This run uses the ASAP7 PDK with modified .lib files. The gates' delay, capacitance and power values were changed, so the results differ from those of the original ASAP7. The other PDK files (.lef, .gds, wire RC) are unchanged.

## src/rtl/booth_restoring_divider_if.sv

```systemverilog
// Operand/result bundle shared by the signed divider and its requester.
// Requester drives start/data_in; the divider returns results qualified by done.
interface booth_restoring_divider_if #(parameter int WIDTH = 16);
  logic             start;
  logic [WIDTH-1:0] data_in;
  logic [WIDTH-1:0] quotient;
  logic [WIDTH-1:0] remainder;
  logic             done;
  logic             busy;
  logic             div_by_zero;

  // start is a one-cycle request, honoured only when busy=0.
  // Dividend then divisor follow on data_in on the next two cycles.
  // quotient/remainder/div_by_zero are valid while done=1, and done holds until the next accepted start.
  modport master (
    output start, data_in,
    input  quotient, remainder, done, busy, div_by_zero
  );

  modport slave (
    input  start, data_in,
    output quotient, remainder, done, busy, div_by_zero
  );
endinterface

```

## src/rtl/booth_restoring_divider.sv

```systemverilog
// Signed restoring divider: operands loaded serially, sign-magnitude core,
// one quotient bit per cycle, sign fix-up at the end (truncating / and % semantics).
module booth_restoring_divider #(
  parameter int WIDTH = 16
) (
  input  logic                            clk,
  input  logic                            rst_n,
  booth_restoring_divider_if.slave        bus,
  output logic [2:0]                      dbg_state
);

  localparam int CW = $clog2(WIDTH + 1);

  typedef enum logic [2:0] {
    S_IDLE   = 3'd0,
    S_LOAD_A = 3'd1,
    S_LOAD_B = 3'd2,
    S_CALC   = 3'd3,
    S_FIXUP  = 3'd4,
    S_DONE   = 3'd5
  } state_t;

  state_t           state_q, state_d;
  logic [WIDTH-1:0] dvd_q, dvd_d;
  logic [WIDTH-1:0] rem_q, rem_d;
  logic [WIDTH-1:0] dvsr_q, dvsr_d;
  logic             dvd_neg_q, dvd_neg_d;
  logic             dvsr_neg_q, dvsr_neg_d;
  logic [CW-1:0]    cnt_q, cnt_d;
  logic [WIDTH-1:0] quo_q, quo_d;
  logic [WIDTH-1:0] rmd_q, rmd_d;
  logic             done_q, done_d;
  logic             busy_q, busy_d;
  logic             dbz_q, dbz_d;

  logic [WIDTH:0]   shifted;
  logic [WIDTH:0]   diff;

  // Shifted partial remainder is always below 2^WIDTH, so bit WIDTH of diff is a true sign.
  assign shifted = {rem_q, dvd_q[WIDTH-1]};
  assign diff    = shifted - {1'b0, dvsr_q};

  always_comb begin
    state_d    = state_q;
    dvd_d      = dvd_q;
    rem_d      = rem_q;
    dvsr_d     = dvsr_q;
    dvd_neg_d  = dvd_neg_q;
    dvsr_neg_d = dvsr_neg_q;
    cnt_d      = cnt_q;
    quo_d      = quo_q;
    rmd_d      = rmd_q;
    done_d     = done_q;
    busy_d     = busy_q;
    dbz_d      = dbz_q;

    case (state_q)
      S_IDLE, S_DONE: begin
        if (bus.start) begin
          state_d = S_LOAD_A;
          done_d  = 1'b0;
          busy_d  = 1'b1;
          dbz_d   = 1'b0;
        end
      end
      S_LOAD_A: begin
        dvd_neg_d = bus.data_in[WIDTH-1];
        dvd_d     = bus.data_in[WIDTH-1] ? -bus.data_in : bus.data_in;
        state_d   = S_LOAD_B;
      end
      S_LOAD_B: begin
        dvsr_neg_d = bus.data_in[WIDTH-1];
        dvsr_d     = bus.data_in[WIDTH-1] ? -bus.data_in : bus.data_in;
        if (bus.data_in == '0) begin
          // Remainder reports the dividend exactly as it was presented.
          quo_d   = '1;
          rmd_d   = dvd_neg_q ? -dvd_q : dvd_q;
          dbz_d   = 1'b1;
          done_d  = 1'b1;
          busy_d  = 1'b0;
          state_d = S_DONE;
        end else begin
          rem_d   = '0;
          cnt_d   = CW'(WIDTH);
          state_d = S_CALC;
        end
      end
      S_CALC: begin
        if (!diff[WIDTH]) begin
          rem_d = diff[WIDTH-1:0];
          dvd_d = {dvd_q[WIDTH-2:0], 1'b1};
        end else begin
          rem_d = shifted[WIDTH-1:0];
          dvd_d = {dvd_q[WIDTH-2:0], 1'b0};
        end
        cnt_d = cnt_q - CW'(1);
        if (cnt_q == CW'(1)) state_d = S_FIXUP;
      end
      S_FIXUP: begin
        // Magnitude 2^(WIDTH-1) wraps naturally, giving the two's complement overflow result.
        quo_d   = (dvd_neg_q ^ dvsr_neg_q) ? -dvd_q : dvd_q;
        rmd_d   = dvd_neg_q ? -rem_q : rem_q;
        done_d  = 1'b1;
        busy_d  = 1'b0;
        state_d = S_DONE;
      end
      default: state_d = S_IDLE;
    endcase
  end

  always_ff @(posedge clk) begin
    if (!rst_n) begin
      state_q    <= S_IDLE;
      dvd_q      <= '0;
      rem_q      <= '0;
      dvsr_q     <= '0;
      dvd_neg_q  <= 1'b0;
      dvsr_neg_q <= 1'b0;
      cnt_q      <= '0;
      quo_q      <= '0;
      rmd_q      <= '0;
      done_q     <= 1'b0;
      busy_q     <= 1'b0;
      dbz_q      <= 1'b0;
    end else begin
      state_q    <= state_d;
      dvd_q      <= dvd_d;
      rem_q      <= rem_d;
      dvsr_q     <= dvsr_d;
      dvd_neg_q  <= dvd_neg_d;
      dvsr_neg_q <= dvsr_neg_d;
      cnt_q      <= cnt_d;
      quo_q      <= quo_d;
      rmd_q      <= rmd_d;
      done_q     <= done_d;
      busy_q     <= busy_d;
      dbz_q      <= dbz_d;
    end
  end

  assign bus.quotient    = quo_q;
  assign bus.remainder   = rmd_q;
  assign bus.done        = done_q;
  assign bus.busy        = busy_q;
  assign bus.div_by_zero = dbz_q;
  assign dbg_state       = state_q;

endmodule
```

## src/flat_wrapper.sv

```systemverilog
// flat-port wrapper written by rule: the top's interface ports become plain ports
module booth_restoring_divider_flat 
#(
  parameter int WIDTH = 16
)
  (clk, rst_n, dbg_state, bus_start, bus_data_in, bus_quotient, bus_remainder, bus_done, bus_busy, bus_div_by_zero);
  booth_restoring_divider_if #(.WIDTH(WIDTH)) bus_i ();
  input  logic clk;
  input  logic rst_n;
  output logic [2:0] dbg_state;
  input wire logic [$bits(bus_i.start)-1:0] bus_start;
  input wire logic [$bits(bus_i.data_in)-1:0] bus_data_in;
  output wire logic [$bits(bus_i.quotient)-1:0] bus_quotient;
  output wire logic [$bits(bus_i.remainder)-1:0] bus_remainder;
  output wire logic [$bits(bus_i.done)-1:0] bus_done;
  output wire logic [$bits(bus_i.busy)-1:0] bus_busy;
  output wire logic [$bits(bus_i.div_by_zero)-1:0] bus_div_by_zero;
  assign bus_i.start = bus_start;
  assign bus_i.data_in = bus_data_in;
  assign bus_quotient = bus_i.quotient;
  assign bus_remainder = bus_i.remainder;
  assign bus_done = bus_i.done;
  assign bus_busy = bus_i.busy;
  assign bus_div_by_zero = bus_i.div_by_zero;
  booth_restoring_divider #(.WIDTH(WIDTH)) u_core (.clk(clk), .rst_n(rst_n), .bus(bus_i), .dbg_state(dbg_state));
endmodule
```

## config.mk

```make
export PLATFORM = asap7
export DESIGN_NAME = booth_restoring_divider_flat
export DESIGN_NICKNAME = d
export VERILOG_FILES = /design/src/rtl/booth_restoring_divider_if.sv /design/src/rtl/booth_restoring_divider.sv /design/src/flat_wrapper.sv
export SDC_FILE = /design/constraint.sdc
export NUM_CORES = 1
export LEC_CHECK = 0
export BC_NLDM_LIB_FILES = /design/modified/asap7sc7p5t_AO_RVT_FF_nldm_211120.lib /design/modified/asap7sc7p5t_INVBUF_RVT_FF_nldm_220122.lib /design/modified/asap7sc7p5t_OA_RVT_FF_nldm_211120.lib /design/modified/asap7sc7p5t_SIMPLE_RVT_FF_nldm_211120.lib /design/modified/asap7sc7p5t_SEQ_RVT_FF_nldm_220123.lib
export BUFFER_PORTS_ARGS = -buffer_cell BUFx2_ASAP7_75t_R
export CAP_MARGIN = 10
export CORE_MARGIN = 1.5
export CORE_UTILIZATION = 30
export CORNER = BC
export DETAILED_ROUTE_END_ITERATION = 12
export PLACE_DENSITY = 0.5
export SYNTH_ARGS = -nofsm -noshare
export SYNTH_HDL_FRONTEND = slang
export SYNTH_SLANG_ARGS = --single-unit
```

## constraint.sdc

```tcl
# times in ps, capacitances in fF
create_clock -name clk -period 525 [get_ports clk]
set_input_delay 78.75 -clock clk [delete_from_list [all_inputs] [get_ports clk]]
set_output_delay 78.75 -clock clk [all_outputs]
set_load 1 [all_outputs]
```

## asap7_excerpts/config.mk

```make
# Some lines of asap7/config.mk
# A value set with ?= is a default, which the design's own settings replace.
export DONT_USE_CELLS          = *x1p*_ASAP7* *xp*_ASAP7*
export DONT_USE_CELLS          += SDF* ICG*
export MIN_ROUTING_LAYER       ?= M2
export MIN_CLK_ROUTING_LAYER   ?= M4
export MAX_ROUTING_LAYER       ?= M7
```

## asap7_excerpts/tech.lef

```lef
# Some lines of asap7/lef/asap7_tech_1x_201209.lef
LAYER M2
  TYPE ROUTING ;
  DIRECTION HORIZONTAL ;
  WIDTH 0.018 ;
  PITCH 0.045 0.036 ;
END M2
LAYER M3
  TYPE ROUTING ;
  DIRECTION VERTICAL ;
  PITCH 0.036 ;
  WIDTH 0.018 ;
END M3
LAYER M4
  TYPE ROUTING ;
  DIRECTION HORIZONTAL ;
  PITCH 0.048 ;
  WIDTH 0.024 ;
END M4
LAYER M5
  TYPE ROUTING ;
  DIRECTION VERTICAL ;
  PITCH 0.048 ;
  WIDTH 0.024 ;
END M5
LAYER M6
  TYPE ROUTING ;
  DIRECTION HORIZONTAL ;
  PITCH 0.064 ;
  WIDTH 0.032 ;
END M6
LAYER M7
  TYPE ROUTING ;
  DIRECTION VERTICAL ;
  PITCH 0.064 ;
  WIDTH 0.032 ;
  TYPE ROUTING ;
  DIRECTION VERTICAL ;
END M7
# Some lines of asap7/lef/asap7sc7p5t_28_R_1x_220121a.lef
SITE asap7sc7p5t
  CLASS CORE ;
  SIZE 0.054 BY 0.270 ;
END asap7sc7p5t
```

## asap7_excerpts/setRC.tcl

```tcl
# Some lines of asap7/setRC.tcl
# Resistance in kohm and capacitance in fF, per um of wire. Final timing uses extracted values instead.
set_layer_rc -layer M2 -resistance 4.62311E-02 -capacitance 1.84542E-01
set_layer_rc -layer M3 -resistance 3.63251E-02 -capacitance 1.53955E-01
set_layer_rc -layer M4 -resistance 2.03083E-02 -capacitance 1.89434E-01
set_layer_rc -layer M5 -resistance 1.93005E-02 -capacitance 1.71593E-01
set_layer_rc -layer M6 -resistance 1.18619E-02 -capacitance 1.76146E-01
set_layer_rc -layer M7 -resistance 1.25311E-02 -capacitance 1.47030E-01
set_wire_rc -signal -resistance 3.23151E-02 -capacitance 1.73323E-01
set_wire_rc -clock -resistance 5.13971E-02 -capacitance 1.44549E-01
```

## asap7_excerpts/modified/cells.lib

```liberty
/* modified .lib (not the original values) */
/* An excerpt, not the whole library; the values are the modified ones that the flow read. It holds,
   for a selection of cell families, the type with the most total area after synthesis of the first
   run. It also covers part of the worst setup path after layout of the first run. Some of that
   path's arcs have their delay table, with only the index points near the path's slews and loads.
   Of an arc's conditions, only those that set its delay on the path are kept. Further tables are
   examples, with their first few index points only. All files have the units and conditions of the
   first. Other cells, attributes and tables are omitted. */
/* /design/modified/asap7sc7p5t_AO_RVT_FF_nldm_211120.lib (modified) */
library (asap7sc7p5t_AO_RVT_FF_nldm_211120) {
  delay_model : table_lookup;
  capacitive_load_unit (1,ff);
  leakage_power_unit : "1pW";
  time_unit : "1ps";
  voltage_unit : "1V";
  nom_voltage : 0.77;
  lu_table_template (delay_template_7x7_x1) {
    variable_1 : input_net_transition;
    variable_2 : total_output_net_capacitance;
  }
  power_lut_template (power_template_7x7_x1) {
    variable_1 : input_transition_time;
    variable_2 : total_output_net_capacitance;
  }
  cell (AO21x1_ASAP7_75t_R) {
    area : 0.08748;
    leakage_power () {
      value : 82.8353;
    }
    pin (Y) {
      direction : output;
      function : "(A1 * A2) + (B)";
      max_capacitance : 46.08;
      timing () {
        related_pin : "B";
        timing_sense : positive_unate;
        timing_type : combinational;
        when : "(!A1 * A2)";
        cell_fall (delay_template_7x7_x1) {
          index_1 ("40, 80");
          index_2 ("0.72, 1.44");
          values ( \
            "34.2632, 37.9283", \
            "41.9696, 45.8102" \
          );
        }
      }
      internal_power () {
        related_pin : "B";
        when : "(!A1 * !A2)";
        rise_power (power_template_7x7_x1) {
          index_1 ("5, 10");
          index_2 ("0.72, 1.44, 2.88");
          values ( \
            "0.14823, 0.155203, 0.161251", \
            "0.141113, 0.146851, 0.15311" \
          );
        }
      }
    }
    pin (A1) {
      direction : input;
      capacitance : 0.644808;
    }
    pin (A2) {
      direction : input;
      capacitance : 0.65954;
    }
    pin (B) {
      direction : input;
      capacitance : 0.659842;
    }
  }
}
/* /design/modified/asap7sc7p5t_INVBUF_RVT_FF_nldm_220122.lib (modified) */
library (asap7sc7p5t_INVBUF_RVT_FF_nldm_211120) {
  lu_table_template (delay_template_7x7_x1) {
    variable_1 : input_net_transition;
    variable_2 : total_output_net_capacitance;
  }
  cell (BUFx12f_ASAP7_75t_R) {
    area : 0.26244;
    pin (Y) {
      direction : output;
      function : "A";
      max_capacitance : 368.64;
      timing () {
        related_pin : "A";
        timing_sense : positive_unate;
        timing_type : combinational;
        cell_fall (delay_template_7x7_x1) {
          index_1 ("20, 40");
          index_2 ("11.52, 23.04, 46.08");
          values ( \
            "26.6358, 30.8601, 38.288", \
            "32.9991, 37.3633, 44.9206" \
          );
        }
      }
    }
    pin (A) {
      direction : input;
      capacitance : 2.23751;
    }
  }
  cell (BUFx2_ASAP7_75t_R) {
    area : 0.0729;
    leakage_power () {
      value : 65.2339;
    }
    pin (Y) {
      direction : output;
      function : "A";
      max_capacitance : 92.16;
    }
    pin (A) {
      direction : input;
      capacitance : 0.496256;
    }
  }
  cell (INVx1_ASAP7_75t_R) {
    area : 0.04374;
    leakage_power () {
      value : 31.6377;
    }
    pin (Y) {
      direction : output;
      function : "!A";
      max_capacitance : 46.08;
      timing () {
        related_pin : "A";
        timing_sense : negative_unate;
        timing_type : combinational;
        cell_rise (delay_template_7x7_x1) {
          index_1 ("10, 20, 40");
          index_2 ("1.44, 2.88, 5.76");
          values ( \
            "12.8077, 18.3788, 29.4742", \
            "16.8697, 23.4685, 34.5697", \
            "22.4639, 31.3034, 44.6886" \
          );
        }
      }
    }
    pin (A) {
      direction : input;
      capacitance : 0.861482;
    }
  }
}
/* /design/modified/asap7sc7p5t_OA_RVT_FF_nldm_211120.lib (modified) */
library (asap7sc7p5t_OA_RVT_FF_nldm_211120) {
  lu_table_template (delay_template_7x7_x1) {
    variable_1 : input_net_transition;
    variable_2 : total_output_net_capacitance;
  }
  cell (OA211x2_ASAP7_75t_R) {
    area : 0.11664;
    leakage_power () {
      value : 76.909;
    }
    pin (Y) {
      direction : output;
      function : "(A1 * B * C) + (A2 * B * C)";
      max_capacitance : 92.16;
    }
    pin (A1) {
      direction : input;
      capacitance : 0.492461;
    }
    pin (A2) {
      direction : input;
      capacitance : 0.519081;
    }
    pin (B) {
      direction : input;
      capacitance : 0.397685;
    }
    pin (C) {
      direction : input;
      capacitance : 0.407008;
    }
  }
  cell (OA21x2_ASAP7_75t_R) {
    area : 0.10206;
    pin (Y) {
      direction : output;
      function : "(A1 * B) + (A2 * B)";
      max_capacitance : 92.16;
      timing () {
        related_pin : "A2";
        timing_sense : positive_unate;
        timing_type : combinational;
        cell_fall (delay_template_7x7_x1) {
          index_1 ("10, 20, 40, 80");
          index_2 ("1.44, 2.88, 5.76");
          values ( \
            "31.0894, 35.2272, 42.2311", \
            "36.1893, 40.3471, 47.335", \
            "44.1631, 48.4942, 55.6512", \
            "55.6738, 60.2198, 67.4817" \
          );
        }
      }
    }
    pin (A1) {
      direction : input;
      capacitance : 0.562705;
    }
    pin (A2) {
      direction : input;
      capacitance : 0.590126;
    }
    pin (B) {
      direction : input;
      capacitance : 0.579052;
    }
  }
}
/* /design/modified/asap7sc7p5t_SIMPLE_RVT_FF_nldm_211120.lib (modified) */
library (asap7sc7p5t_SIMPLE_RVT_FF_nldm_250407) {
  lu_table_template (delay_template_7x7) {
    variable_1 : input_net_transition;
    variable_2 : total_output_net_capacitance;
  }
  power_lut_template (power_template_7x7) {
    variable_1 : input_transition_time;
    variable_2 : total_output_net_capacitance;
  }
  cell (AND3x1_ASAP7_75t_R) {
    area : 0.08748;
    cell_leakage_power : 54.81;
    leakage_power () {
      value : 54.81;
    }
    pin (Y) {
      direction : output;
      function : "(A * B * C)";
      max_capacitance : 46.08;
      timing () {
        related_pin : "A";
        timing_sense : positive_unate;
        timing_type : combinational;
        cell_rise (delay_template_7x7) {
          index_1 ("5, 10");
          index_2 ("0.72, 1.44, 2.88");
          values ( \
            "29.6636, 34.4847, 42.7171", \
            "32.0285, 36.8228, 45.0423" \
          );
        }
      }
    }
    pin (A) {
      direction : input;
      capacitance : 0.797053;
    }
    pin (B) {
      direction : input;
      capacitance : 0.747185;
    }
    pin (C) {
      direction : input;
      capacitance : 0.787409;
    }
  }
  cell (FAx1_ASAP7_75t_R) {
    area : 0.20412;
    pin (CON) {
      direction : output;
      function : "(!A * !B) + (!A * !CI) + (!B * !CI)";
      max_capacitance : 46.08;
      timing () {
        related_pin : "CI";
        timing_sense : negative_unate;
        timing_type : combinational;
        when : "(A * !B)";
        cell_fall (delay_template_7x7) {
          index_1 ("20, 40");
          index_2 ("1.44, 2.88");
          values ( \
            "27.2037, 36.0146", \
            "34.4323, 44.7885" \
          );
        }
      }
    }
    pin (SN) {
      direction : output;
      function : "(A * B * !CI) + (A * !B * CI) + (!A * B * CI) + (!A * !B * !CI)";
      max_capacitance : 46.08;
    }
    pin (A) {
      direction : input;
      capacitance : 2.02285;
    }
    pin (B) {
      direction : input;
      capacitance : 2.21956;
    }
    pin (CI) {
      direction : input;
      capacitance : 1.63478;
    }
  }
  cell (MAJx2_ASAP7_75t_R) {
    area : 0.13122;
    cell_leakage_power : 74.1345;
    leakage_power () {
      value : 74.1345;
    }
    pin (Y) {
      direction : output;
      function : "(A * B) + (A * C) + (B * C)";
      max_capacitance : 92.16;
    }
    pin (A) {
      direction : input;
      capacitance : 0.653488;
    }
    pin (B) {
      direction : input;
      capacitance : 1.23819;
    }
    pin (C) {
      direction : input;
      capacitance : 1.06629;
    }
  }
  cell (NAND2x1_ASAP7_75t_R) {
    area : 0.08748;
    cell_leakage_power : 64.9903;
    leakage_power () {
      value : 64.9903;
    }
    pin (Y) {
      direction : output;
      function : "(!A) + (!B)";
      max_capacitance : 46.08;
      timing () {
        related_pin : "B";
        timing_sense : negative_unate;
        timing_type : combinational;
        cell_rise (delay_template_7x7) {
          index_1 ("20, 40, 80");
          index_2 ("0.72, 1.44, 2.88, 5.76");
          values ( \
            "14.1651, 18.1044, 24.3434, 35.2759", \
            "18.7949, 23.9559, 32.1464, 44.96", \
            "25.7319, 32.5276, 43.2647, 60.2262" \
          );
        }
      }
    }
    pin (A) {
      direction : input;
      capacitance : 1.11135;
    }
    pin (B) {
      direction : input;
      capacitance : 1.11297;
    }
  }
  cell (NOR2x1_ASAP7_75t_R) {
    area : 0.08748;
    cell_leakage_power : 23.3952;
    leakage_power () {
      value : 23.3952;
    }
    pin (Y) {
      direction : output;
      function : "(!A * !B)";
      max_capacitance : 46.08;
      timing () {
        related_pin : "A";
        timing_sense : negative_unate;
        timing_type : combinational;
        cell_rise (delay_template_7x7) {
          index_1 ("5, 10, 20");
          index_2 ("0.72, 1.44");
          values ( \
            "10.7085, 13.6899", \
            "12.632, 15.7086", \
            "15.1101, 18.7782" \
          );
        }
      }
    }
    pin (A) {
      direction : input;
      capacitance : 0.969602;
    }
    pin (B) {
      direction : input;
      capacitance : 0.982729;
    }
  }
  cell (OR3x1_ASAP7_75t_R) {
    area : 0.08748;
    cell_leakage_power : 57.5173;
    leakage_power () {
      value : 57.5173;
    }
    pin (Y) {
      direction : output;
      function : "(A) + (B) + (C)";
      max_capacitance : 46.08;
      timing () {
        related_pin : "A";
        timing_sense : positive_unate;
        timing_type : combinational;
        cell_rise (delay_template_7x7) {
          index_1 ("5, 10, 20");
          index_2 ("0.72, 1.44");
          values ( \
            "11.4834, 13.876", \
            "13.101, 15.4967", \
            "15.3106, 17.7408" \
          );
        }
      }
    }
    pin (A) {
      direction : input;
      capacitance : 0.627547;
    }
    pin (B) {
      direction : input;
      capacitance : 0.58866;
    }
    pin (C) {
      direction : input;
      capacitance : 0.620417;
    }
  }
  cell (XNOR2x2_ASAP7_75t_R) {
    area : 0.16038;
    cell_leakage_power : 114.23;
    leakage_power () {
      value : 114.23;
    }
    pin (Y) {
      direction : output;
      function : "(A * B) + (!A * !B)";
      max_capacitance : 92.16;
      timing () {
        related_pin : "B";
        timing_sense : negative_unate;
        timing_type : combinational;
        when : "!A";
        cell_fall (delay_template_7x7) {
          index_1 ("10, 20");
          index_2 ("2.88, 5.76, 11.52");
          values ( \
            "47.0605, 54.1162, 66.3836", \
            "50.2338, 57.3054, 69.5882" \
          );
        }
      }
      internal_power () {
        related_pin : "B";
        rise_power (power_template_7x7) {
          index_1 ("5, 10");
          index_2 ("1.44, 2.88");
          values ( \
            "1.55032, 1.57479", \
            "1.53551, 1.55852" \
          );
        }
      }
    }
    pin (A) {
      direction : input;
      capacitance : 1.34198;
    }
    pin (B) {
      direction : input;
      capacitance : 1.25778;
    }
  }
}
/* /design/modified/asap7sc7p5t_SEQ_RVT_FF_nldm_220123.lib (modified) */
library (asap7sc7p5t_SEQ_RVT_FF_nldm_220123) {
  lu_table_template (delay_template_7x7) {
    variable_1 : input_net_transition;
    variable_2 : total_output_net_capacitance;
  }
  power_lut_template (passive_power_template_7x1) {
    variable_1 : input_transition_time;
  }
  cell (DFFHQNx1_ASAP7_75t_R) {
    area : 0.2916;
    leakage_power () {
      value : 82.8839;
    }
    pin (QN) {
      direction : output;
      function : "IQN";
      max_capacitance : 46.08;
      timing () {
        related_pin : "CLK";
        timing_sense : non_unate;
        timing_type : rising_edge;
        cell_fall (delay_template_7x7) {
          index_1 ("20, 40");
          index_2 ("1.44, 2.88");
          values ( \
            "54.0447, 61.8366", \
            "59.3383, 67.1285" \
          );
        }
      }
    }
    pin (CLK) {
      direction : input;
      capacitance : 0.683833;
      internal_power () {
        when : "(!D * !QN)";
        fall_power (passive_power_template_7x1) {
          index_1 ("5, 10");
          values ( \
            "0.649645, 0.644401" \
          );
        }
      }
    }
    pin (D) {
      direction : input;
      capacitance : 0.813968;
    }
    ff (IQN,IQNN) {
      clocked_on : "CLK";
      next_state : "!D";
    }
  }
}
```

(results with the modified .lib)
## The excerpt's cells in the synthesized netlist of the first run

Instances and area:

| cell | count | area of all instances (um2) |
|---|---|---|
| DFFHQNx1 | 93 | 27.119 |
| XNOR2x2 | 65 | 10.425 |
| AO21x1 | 69 | 6.036 |
| OA211x2 | 46 | 5.365 |
| NAND2x1 | 60 | 5.249 |
| BUFx2 | 63 | 4.593 |
| INVx1 | 90 | 3.937 |
| OA21x2 | 33 | 3.368 |
| AND3x1 | 35 | 3.062 |
| OR3x1 | 28 | 2.449 |
| NOR2x1 | 20 | 1.750 |
| MAJx2 | 5 | 0.656 |
| FAx1 | 1 | 0.204 |
| types not in the excerpt (31) | 192 | 24.319 |
| all cells | 800 | 98.532 |

## Slew, load and delay along the final worst setup path of the first run

Loads are pin plus wire capacitance. Wire resistance can move a delay away from a plain table lookup.

- Path type: reg2reg
- Clock arrival at the launching flip-flop: 75.3 ps

Arcs:

| cell | pins | edges | input wire delay (ps) | input transition (ps) | load (fF) | cell delay (ps) |
|---|---|---|---|---|---|---|
| DFFHQNx1 | CLK to QN | rise to fall | 0.0 | 36.6 | 1.51 | 58.8 |
| INVx1 | A to Y | fall to rise | 0.0 | 23.9 | 1.83 | 19.8 |
| NAND2x1 | A to Y | rise to fall | 0.1 | 24.9 | 1.70 | 15.0 |
| INVx1 | A to Y | fall to rise | 0.2 | 21.4 | 1.67 | 18.3 |
| FAx1 | CI to CON | rise to fall | 0.1 | 22.6 | 1.90 | 31.0 |
| AO21x1 | B to Y | fall to fall | 0.1 | 51.3 | 1.19 | 38.8 |
| AO221x1 | B1 to Y | fall to fall | 0.1 | 16.4 | 1.89 | 41.3 |
| AO221x2 | B1 to Y | fall to fall | 0.1 | 24.3 | 3.46 | 52.1 |
| NAND2x1 | B to Y | fall to rise | 0.2 | 25.5 | 2.64 | 25.3 |
| OA31x2 | A2 to Y | rise to rise | 0.2 | 32.6 | 1.30 | 45.1 |
| XNOR2x2 | B to Y | rise to fall | 0.1 | 16.0 | 3.85 | 51.2 |
| BUFx12f | A to Y | fall to fall | 0.3 | 26.5 | 23.99 | 32.5 |
| OA21x2 | A2 to Y | fall to fall | 1.8 | 24.3 | 1.11 | 36.9 |
| OAI22x1 | B1 to Y | fall to rise | 0.1 | 12.7 | 0.88 | 19.1 |

- Arrival: 563.9 ps
- Required time: 585.2 ps
- Path slack: 21.2 ps

(results with the modified .lib)
==> metrics.md, run 1 <==
| Metric | Value |
|---|---|
| Crit start category | register |
| Pre-antenna DRT Iters | 4 |
| Design area | 107 µm² |
| Clock tree buffer depth | 2 |
| Worst-case clock skew | 6.07 ps |
| Register bit total from synthesis | 93 |
| Setup crit end | u_core.rem_q[1]$_SDFFE_PN0P_ |
| VDD IR max | 0.00445 V |
| Worst Path Buf+Inv | 3 |
| CP Cell Sequence | INVx1 > NAND2x1 > INVx1 > FAx1 > AO21x1 > AO221x1 > AO221x2 > NAND2x1 > OA31x2 > XNOR2x2 > BUFx12f > OA21x2 > OAI22x1 |
| Vias in the first global route | 6297 |
| Clock Tree Root | BUFx4 |
| Delay-heaviest family, CP | compound AO/OA/AOI/OAI gates |
| FP Rows | 66 |
| Port Buffers | 56 |
| DP Wirelength | 1.91 mm |
| DIE AREA | 446 µm² |
| Final count of negative-setup-slack endpoints | 0 |
| Worst R2R Start | u_core.dvsr_q[0]$_SDFFE_PN0P_ |
| Non-Filler Instances | 975 |
| Critical Path AT | 564 ps |
| Post-CTS Hold Fix Bufs | 0 |
| Area growth syn-to-layout | 8.20% |
| Post-Route WL | 2.42 mm |
| # diodes | 0 |
| Fin nets | 858 |
| PwrDens | 20700 nW/µm² |
| Share of cells above drive strength 1 | 40.9% |
| Peak Freq | 1.98 GHz |
| Register area | 27.1 µm² |
| Final Max Tran Viols | 0 |
| DRC viols | 0 |
| Post-synthesis instance area | 98.5 µm² |
| Worst slew pin tran | 162 ps |
| Vias | 7190 |
| Largest stage delay, worst path | 59 ps |
| Synth Area per Inst | 0.123 µm² |
| Required @ worst endpoint | 585 ps |
| Max FO, Critical Path | 25 |
| # IOs | 57 |
| Final ANT Viol Nets | 0 |
| Final TNS setup | 0 ps |
| CP Class | reg2reg |
| Synth unique cells | 44 |
| Placed cell count | 957 |
| Ys Warns | 1 |
| Tightest Hold Check Type | in2reg |
| Die Ht | 21.1 µm |
| Wirelength per Cell | 2.48 µm |
| # fillers | 1531 |
| Slew HR | 49.4% |
| Core box area | 322 µm² |
| Reg2reg setup slack | 21 ps |
| GRT Total Usage | 6.38% |
| Reg clk slew, reported paths | 39 ps |
| Final core occ | 33.1% |
| Syn Inst Count | 800 |
| Area taken by multi-input logic gates | 61.2 µm² |
| Worst Setup End Kind | register |
| Post-DP Area | 104 µm² |
| Initial DRC Count | 178 |
| Vias per Instance | 7.37 |
| Die X-Extent | 21.1 µm |
| Worst skew pair latency | 77 ps |
| Post-Synthesis Net Count | 820 |
| Total grt overflow | 0 |
| RSZ-0062 raised after global routing | no |
| Tcrit/Tclk final | 96.0% |
| RD Place Congestion | 0.539 |
| Lkg Pwr | 56.0 nW |
| Global-route wire length before repair | 3.61 mm |
| Max cap viols | 0 |
| Max H-tree Level | 3 |
| RR Endpoint | u_core.rem_q[1]$_SDFFE_PN0P_ |
| Reg2reg path depth | 13 |
| Slowest cell on crit path | DFFHQNx1 |
| CTS tree | built |
| Total CTS buffers | 9 |
| Crit path depth | 13 |
| Crit path time final | 504 ps |
| # clock sinks | 93 |
| Worst Setup SP | u_core.dvsr_q[0]$_SDFFE_PN0P_ |
| Final Hold Viols | 0 |
| Outcome | completed |
| PnR Total Power | 2.20 mW |
| Largest net degree at the start of global routing | 35 |
| Initial Utilization | 30.6% |
| Sequential share of the synthesized area | 27.5% |
-- report_power, final --
part	leakage (nW)	total [mW]	switching [mW]	internal, mW
Sequential	8.38	0.452	0.0914	0.361
Combinational	46.4	1.56	0.677	0.882
Clock	1.17	0.190	0.127	0.0622
Total	56.0	2.20	0.896	1.31
-- routing by layer --
layer | track usage (%) | part of all wire [%] | routed length (µm) | vias up
M1 | - | - | - | 2828
M2 | 16.3 | 46 | 1120 | 3991
M3 | 12.0 | 46 | 1110 | 338
M4 | 1.75 | 6.5 | 157 | 33
M5 | 0.906 | 1.1 | 26 | 0
M6 | 0 | 0 | 0 | 0
M7 | 0 | 0 | 0 | -
-- synthesized netlist by cell type --
master | number | share of area (%)
AND2x2 | 33 | 2.9
AND2x4 | 1 | 0.15
AND3x1 | 35 | 3.1
AND4x1 | 2 | 0.21
AND4x2 | 4 | 0.47
AND5x1 | 5 | 0.59
AO21x1 | 69 | 6.1
AO221x1 | 6 | 0.89
AO22x1 | 5 | 0.67
AO31x2 | 1 | 0.24
AO32x1 | 17 | 2.0
AOI211x1 | 2 | 0.36
AOI21x1 | 6 | 0.71
AOI221x1 | 16 | 3.3
AOI22x1 | 2 | 0.30
BUFx2 | 63 | 4.7
BUFx3 | 4 | 0.36
BUFx4 | 2 | 0.21
BUFx4f | 4 | 0.47
BUFx6f | 5 | 0.74
DFFHQNx1 | 93 | 28
FAx1 | 1 | 0.21
INVx1 | 90 | 4.0
MAJx2 | 5 | 0.67
NAND2x1 | 60 | 5.3
NAND3x1 | 4 | 0.65
NOR2x1 | 20 | 1.8
NOR3x1 | 2 | 0.33
OA211x2 | 46 | 5.4
OA21x2 | 33 | 3.4
OA222x2 | 2 | 0.36
OA22x2 | 3 | 0.44
OA31x2 | 3 | 0.67
OAI21x1 | 24 | 2.8
OAI22x1 | 3 | 0.44
OR2x2 | 9 | 0.80
OR2x4 | 1 | 0.12
OR3x1 | 28 | 2.5
OR3x2 | 2 | 0.21
OR3x4 | 5 | 0.67
OR4x1 | 6 | 0.62
OR5x1 | 4 | 0.47
XNOR2x2 | 65 | 11
XOR2x2 | 9 | 1.5
-- tightest hold or removal path, cell delays in order --
cell and delay, ps:
BUFx2 18, OR4x1 18, AOI21x1 14
-- through the flow --
| step | hold WS [ps] | worst slack [ps] |
|---|---|---|
| detailed placement | 55.9 | 8.13 |
| global placement | 55.7 | 11.8 |
| finish | 37.0 | 21.2 |
| global route | 32.6 | 1.09 |
| CTS | 33.4 | 2.79 |
| floorplan | 54.0 | -11.1 |
-- cell usage in the layout (no fill, tap or decap), types with 28 or more instances in the layout --
master,netlist,routed
BUFx2,63,56
OA211x2,46,46
DFFHQNx1,93,93
INVx1,90,90
AND3x1,35,34
NAND2x1,60,60
OR3x1,28,28
AND2x2,33,33
BUFx3,4,48
OA21x2,33,33
XNOR2x2,65,65
AO21x1,69,69
-- cell type report --
type                       count  area share, %
clock buffer                  11           1.19
tap                          132           3.61
clock inverter                 5          0.684
timing repair buffer         105           8.01
multi-input combinational    539           57.4
inverter                      90           3.69
sequential                    93           25.4
-- registers in the layout, summed over array words and instances, names as in the netlist, 3 cells and up --
register and count:
u_core.bus.quotient 16, u_core.bus.remainder 16, u_core.dvd_q 16, u_core.dvsr_q 16, u_core.rem_q 16, u_core.cnt_q 5, u_core.dbg_state 3
-- worst min-delay path by stage --
| stage | startpoint | to | depth (start not counted) |
|---|---|---|---|
| after floorplan | u_core.bus.div_by_zero$_SDFFE_PN0P_ | u_core.bus.div_by_zero$_SDFFE_PN0P_ | 1 |
| after global placement | u_core.bus.done$_SDFFE_PN0P_ | u_core.bus.done$_SDFFE_PN0P_ | 1 |
| after detailed placement | u_core.bus.done$_SDFFE_PN0P_ | u_core.bus.done$_SDFFE_PN0P_ | 1 |
| after CTS | bus_data_in[14] | u_core.dvd_q[15]$_SDFFE_PN0P_ | 3 |
| after global routing | bus_data_in[14] | u_core.dvd_q[15]$_SDFFE_PN0P_ | 3 |
| final | bus_data_in[14] | u_core.dvd_q[15]$_SDFFE_PN0P_ | 3 |
-- cells by family after synthesis --
logic type,synth area share [%]
AOI/OAI and AO/OA,28.2
and+or+nand+nor,20.9
buffers and inverters,10.4
DFF,27.5
xor gates and xnor gates,12.0
adders and majority gates,0.873
-- timing repair --
| action | 4_1_cts | 5_1_grt |
|---|---|---|
| setup buffers | 0 | 2 |
| endpoints found under the setup margin | 0 | 14 |
| gates resized for setup | 0 | 2 |
Note: power is estimated with default switching activity, not from simulation.
==> run 2, diff against run 1 <==
- CTS_BUF_LIST: default -> BUFx4_ASAP7_75t_R
- GPL_TIMING_DRIVEN: default -> 0
(results with the modified .lib)
==> run 2 against run 1 <==
  * Via count up 2.7%
  * Sequential power fell by 8.4%
  * Sequential share of layout area is 0.70 points lower
  * Combinational power up 8%
  * Clock power is 7% lower
  * Die area is the same
  * Routed wire length rose by 7.2%
  * Fmax decreased by 1.4%
  * Register-to-register slack lost 7 ps
  * Non-clock buffer count up 41
  * Final cell count grew 4.2%
  * Critical path type unchanged
  * Largest power group unchanged
==> metrics.md, run 2 (synthesized netlist as in run 1, its figures left out) <==
| Metric | Value |
|---|---|
| Final ANT Viol Nets | 0 (unchanged) |
| Final Max Tran Viols | 0 (unchanged) |
| Area growth syn-to-layout | 11.3% (was 8.20%) |
| Vias in the first global route | 6517 (was 6297) |
| Post-route setup slack | 14.0 ps (was 21.2 ps) |
| Peak Freq | 1.96 GHz (was 1.98 GHz) |
| Port Buffers | 54 (was 56) |
| Max FO, Critical Path | 8 (was 25) |
| Hold path cells | 3 (unchanged) |
| Critical Path AT | 585 ps (was 564 ps) |
| Pre-antenna DRT Iters | 4 (unchanged) |
| CTS tree | built (unchanged) |
| Clock Tree Root | BUFx4 (unchanged) |
| Outcome | completed (unchanged) |
| Die Ht | 21.1 µm (unchanged) |
| DIE AREA | 446 µm² (unchanged) |
| Fin nets | 899 (was 858) |
| Commonest non-fill, non-tap cell in the layout | BUFx2 (was DFFHQNx1) |
| Post-Place Worst Slack | -52.9 ps (was 8.13 ps) |
| Lkg Pwr | 58.0 nW (was 56.0 nW) |
| Minimum hold slack | 37.2 ps (was 37.0 ps) |
| Tightest Hold Check Type | in2reg (unchanged) |
| RD Place Congestion | 0.581 (was 0.539) |
| Crit start category | register (unchanged) |
| Global-route wire length before repair | 3.83 mm (was 3.61 mm) |
| Clock tree buffer depth | 2 (unchanged) |
| Worst skew pair latency | 77 ps (about the same) |
| CP Class | reg2reg (unchanged) |
| Max cap viols | 0 (unchanged) |
| Tcrit/Tclk final | 97.3% (was 96.0%) |
| Total grt overflow | 0 (unchanged) |
| Initial DRC Count | 155 (was 178) |
| Final Hold Viols | 0 (unchanged) |
| Largest net degree at the start of global routing | 17 (was 35) |
| Share of cells above drive strength 1 | 43.8% (was 40.9%) |
| Core box area | 322 µm² (unchanged) |
| Die X-Extent | 21.1 µm (unchanged) |
| Final count of negative-setup-slack endpoints | 0 (unchanged) |
| Post-Route WL | 2.59 mm (was 2.42 mm) |
| Wirelength per Cell | 2.55 µm (was 2.48 µm) |
| Leading cell types in the layout, fill and taps excluded | BUFx2, DFFHQNx1, INVx1 (was DFFHQNx1, INVx1, AO21x1) |
| PwrDens | 20700 nW/µm² (about the same) |
| Max H-tree Level | 3 (unchanged) |
| DRC viols | 0 (unchanged) |
| Vias | 7386 (was 7190) |
| Reg clk slew, reported paths | 38 ps (was 39 ps) |
| GRT Total Usage | 6.82% (was 6.38%) |
| Post-CTS Hold Fix Bufs | 0 (unchanged) |
| Required @ worst endpoint | 599 ps (was 585 ps) |
| Design area | 110 µm² (was 107 µm²) |
| Final TNS setup | 0 ps (unchanged) |
| Post-DP Area | 106 µm² (was 104 µm²) |
| Worst-case clock skew | 5.63 ps (was 6.07 ps) |
| Worst Setup End Kind | register (unchanged) |
| DP Wirelength | 2.02 mm (was 1.91 mm) |
| Initial Utilization | 30.6% (unchanged) |
| # IOs | 57 (unchanged) |
| Crit path time final | 511 ps (was 504 ps) |
| Final core occ | 34.0% (was 33.1%) |
| Total CTS buffers | 9 (unchanged) |
| # clock sinks | 93 (unchanged) |
| Worst slew pin tran | 94.7 ps (was 162 ps) |
| Vias per Instance | 7.27 (was 7.37) |
| # diodes | 0 (unchanged) |
| FP Rows | 66 (unchanged) |
| Reg2reg path depth | 13 (unchanged) |
| Slew HR | 70.4% (was 49.4%) |
| VDD IR max | 0.00369 V (was 0.00445 V) |
[run 2: final timing paths]
| path | slack [ps] | end | start |
|---|---|---|---|
| setup / recovery | 14 | u_core.rem_q[11]$_SDFFE_PN0P_ | u_core.dvsr_q[0]$_SDFFE_PN0P_ |
| hold / removal | 37 | u_core.dvd_q[15]$_SDFFE_PN0P_ | bus_data_in[14] |
| setup reg to reg | 14 | u_core.rem_q[11]$_SDFFE_PN0P_ | u_core.dvsr_q[0]$_SDFFE_PN0P_ |
| hold reg to reg | 59 | u_core.bus.done$_SDFFE_PN0P_ | u_core.bus.done$_SDFFE_PN0P_ |
[run 2: per-stage QoR]
stage / total power, mW / instances
detailed placement: 2.02 / 986
global placement: 2.02 / 986
finish: 2.27 / 1016
floorplan: 1.82 / 800
global route: 2.35 / 1016
CTS: 2.23 / 1009
[run 2: final cells by class]
cell class	instances	area (µm²)
well taps	132	3.85
clock inverters	7	0.831
flip-flops and latches	93	27.1
clock buffers	9	0.919
plain buffers	78	6.49
repair buffers	68	5.21
inverters	90	3.95
multi-input cells	539	61.3
fillers	1650	213
[run 2: what timing repair did]
action | CTS | global route
setup endpoints to repair | 16 | 15
gates resized for setup | 7 | 6
gates cloned | 0 | 2
pin swaps | 5 | 7
setup buffers | 7 | 5
[run 2: critical path, stage by stage (launching register included)]
cell and delay (ps):
DFFHQNx1 64, INVx2 15, NAND2x1 14, INVx1 21, FAx1 30, AO21x1 39
AO221x1 42, AO221x2 51, NAND2x1 25, OA31x2 41, XNOR2x2 60, BUFx2 41
OR3x1 26, AO32x1 35
[run 2: routing by layer]
| layer | wire length [µm] | vias to the layer above | global-route usage [%] |
|---|---|---|---|
| M5 | 32 | 0 | 1.18 |
| M2 | 1230 | 4163 | 17.6 |
| M4 | 151 | 39 | 1.61 |
| M7 | 0 | - | 0 |
| M3 | 1180 | 274 | 12.8 |
| M6 | 0 | 0 | 0 |
| M1 | - | 2910 | - |
[run 2: power by group]
part	switching (mW)	total (mW)	internal, mW
sequential	0.0535	0.414	0.361
combinational	0.748	1.68	0.933
clock	0.129	0.176	0.0469
total	0.931	2.27	1.34
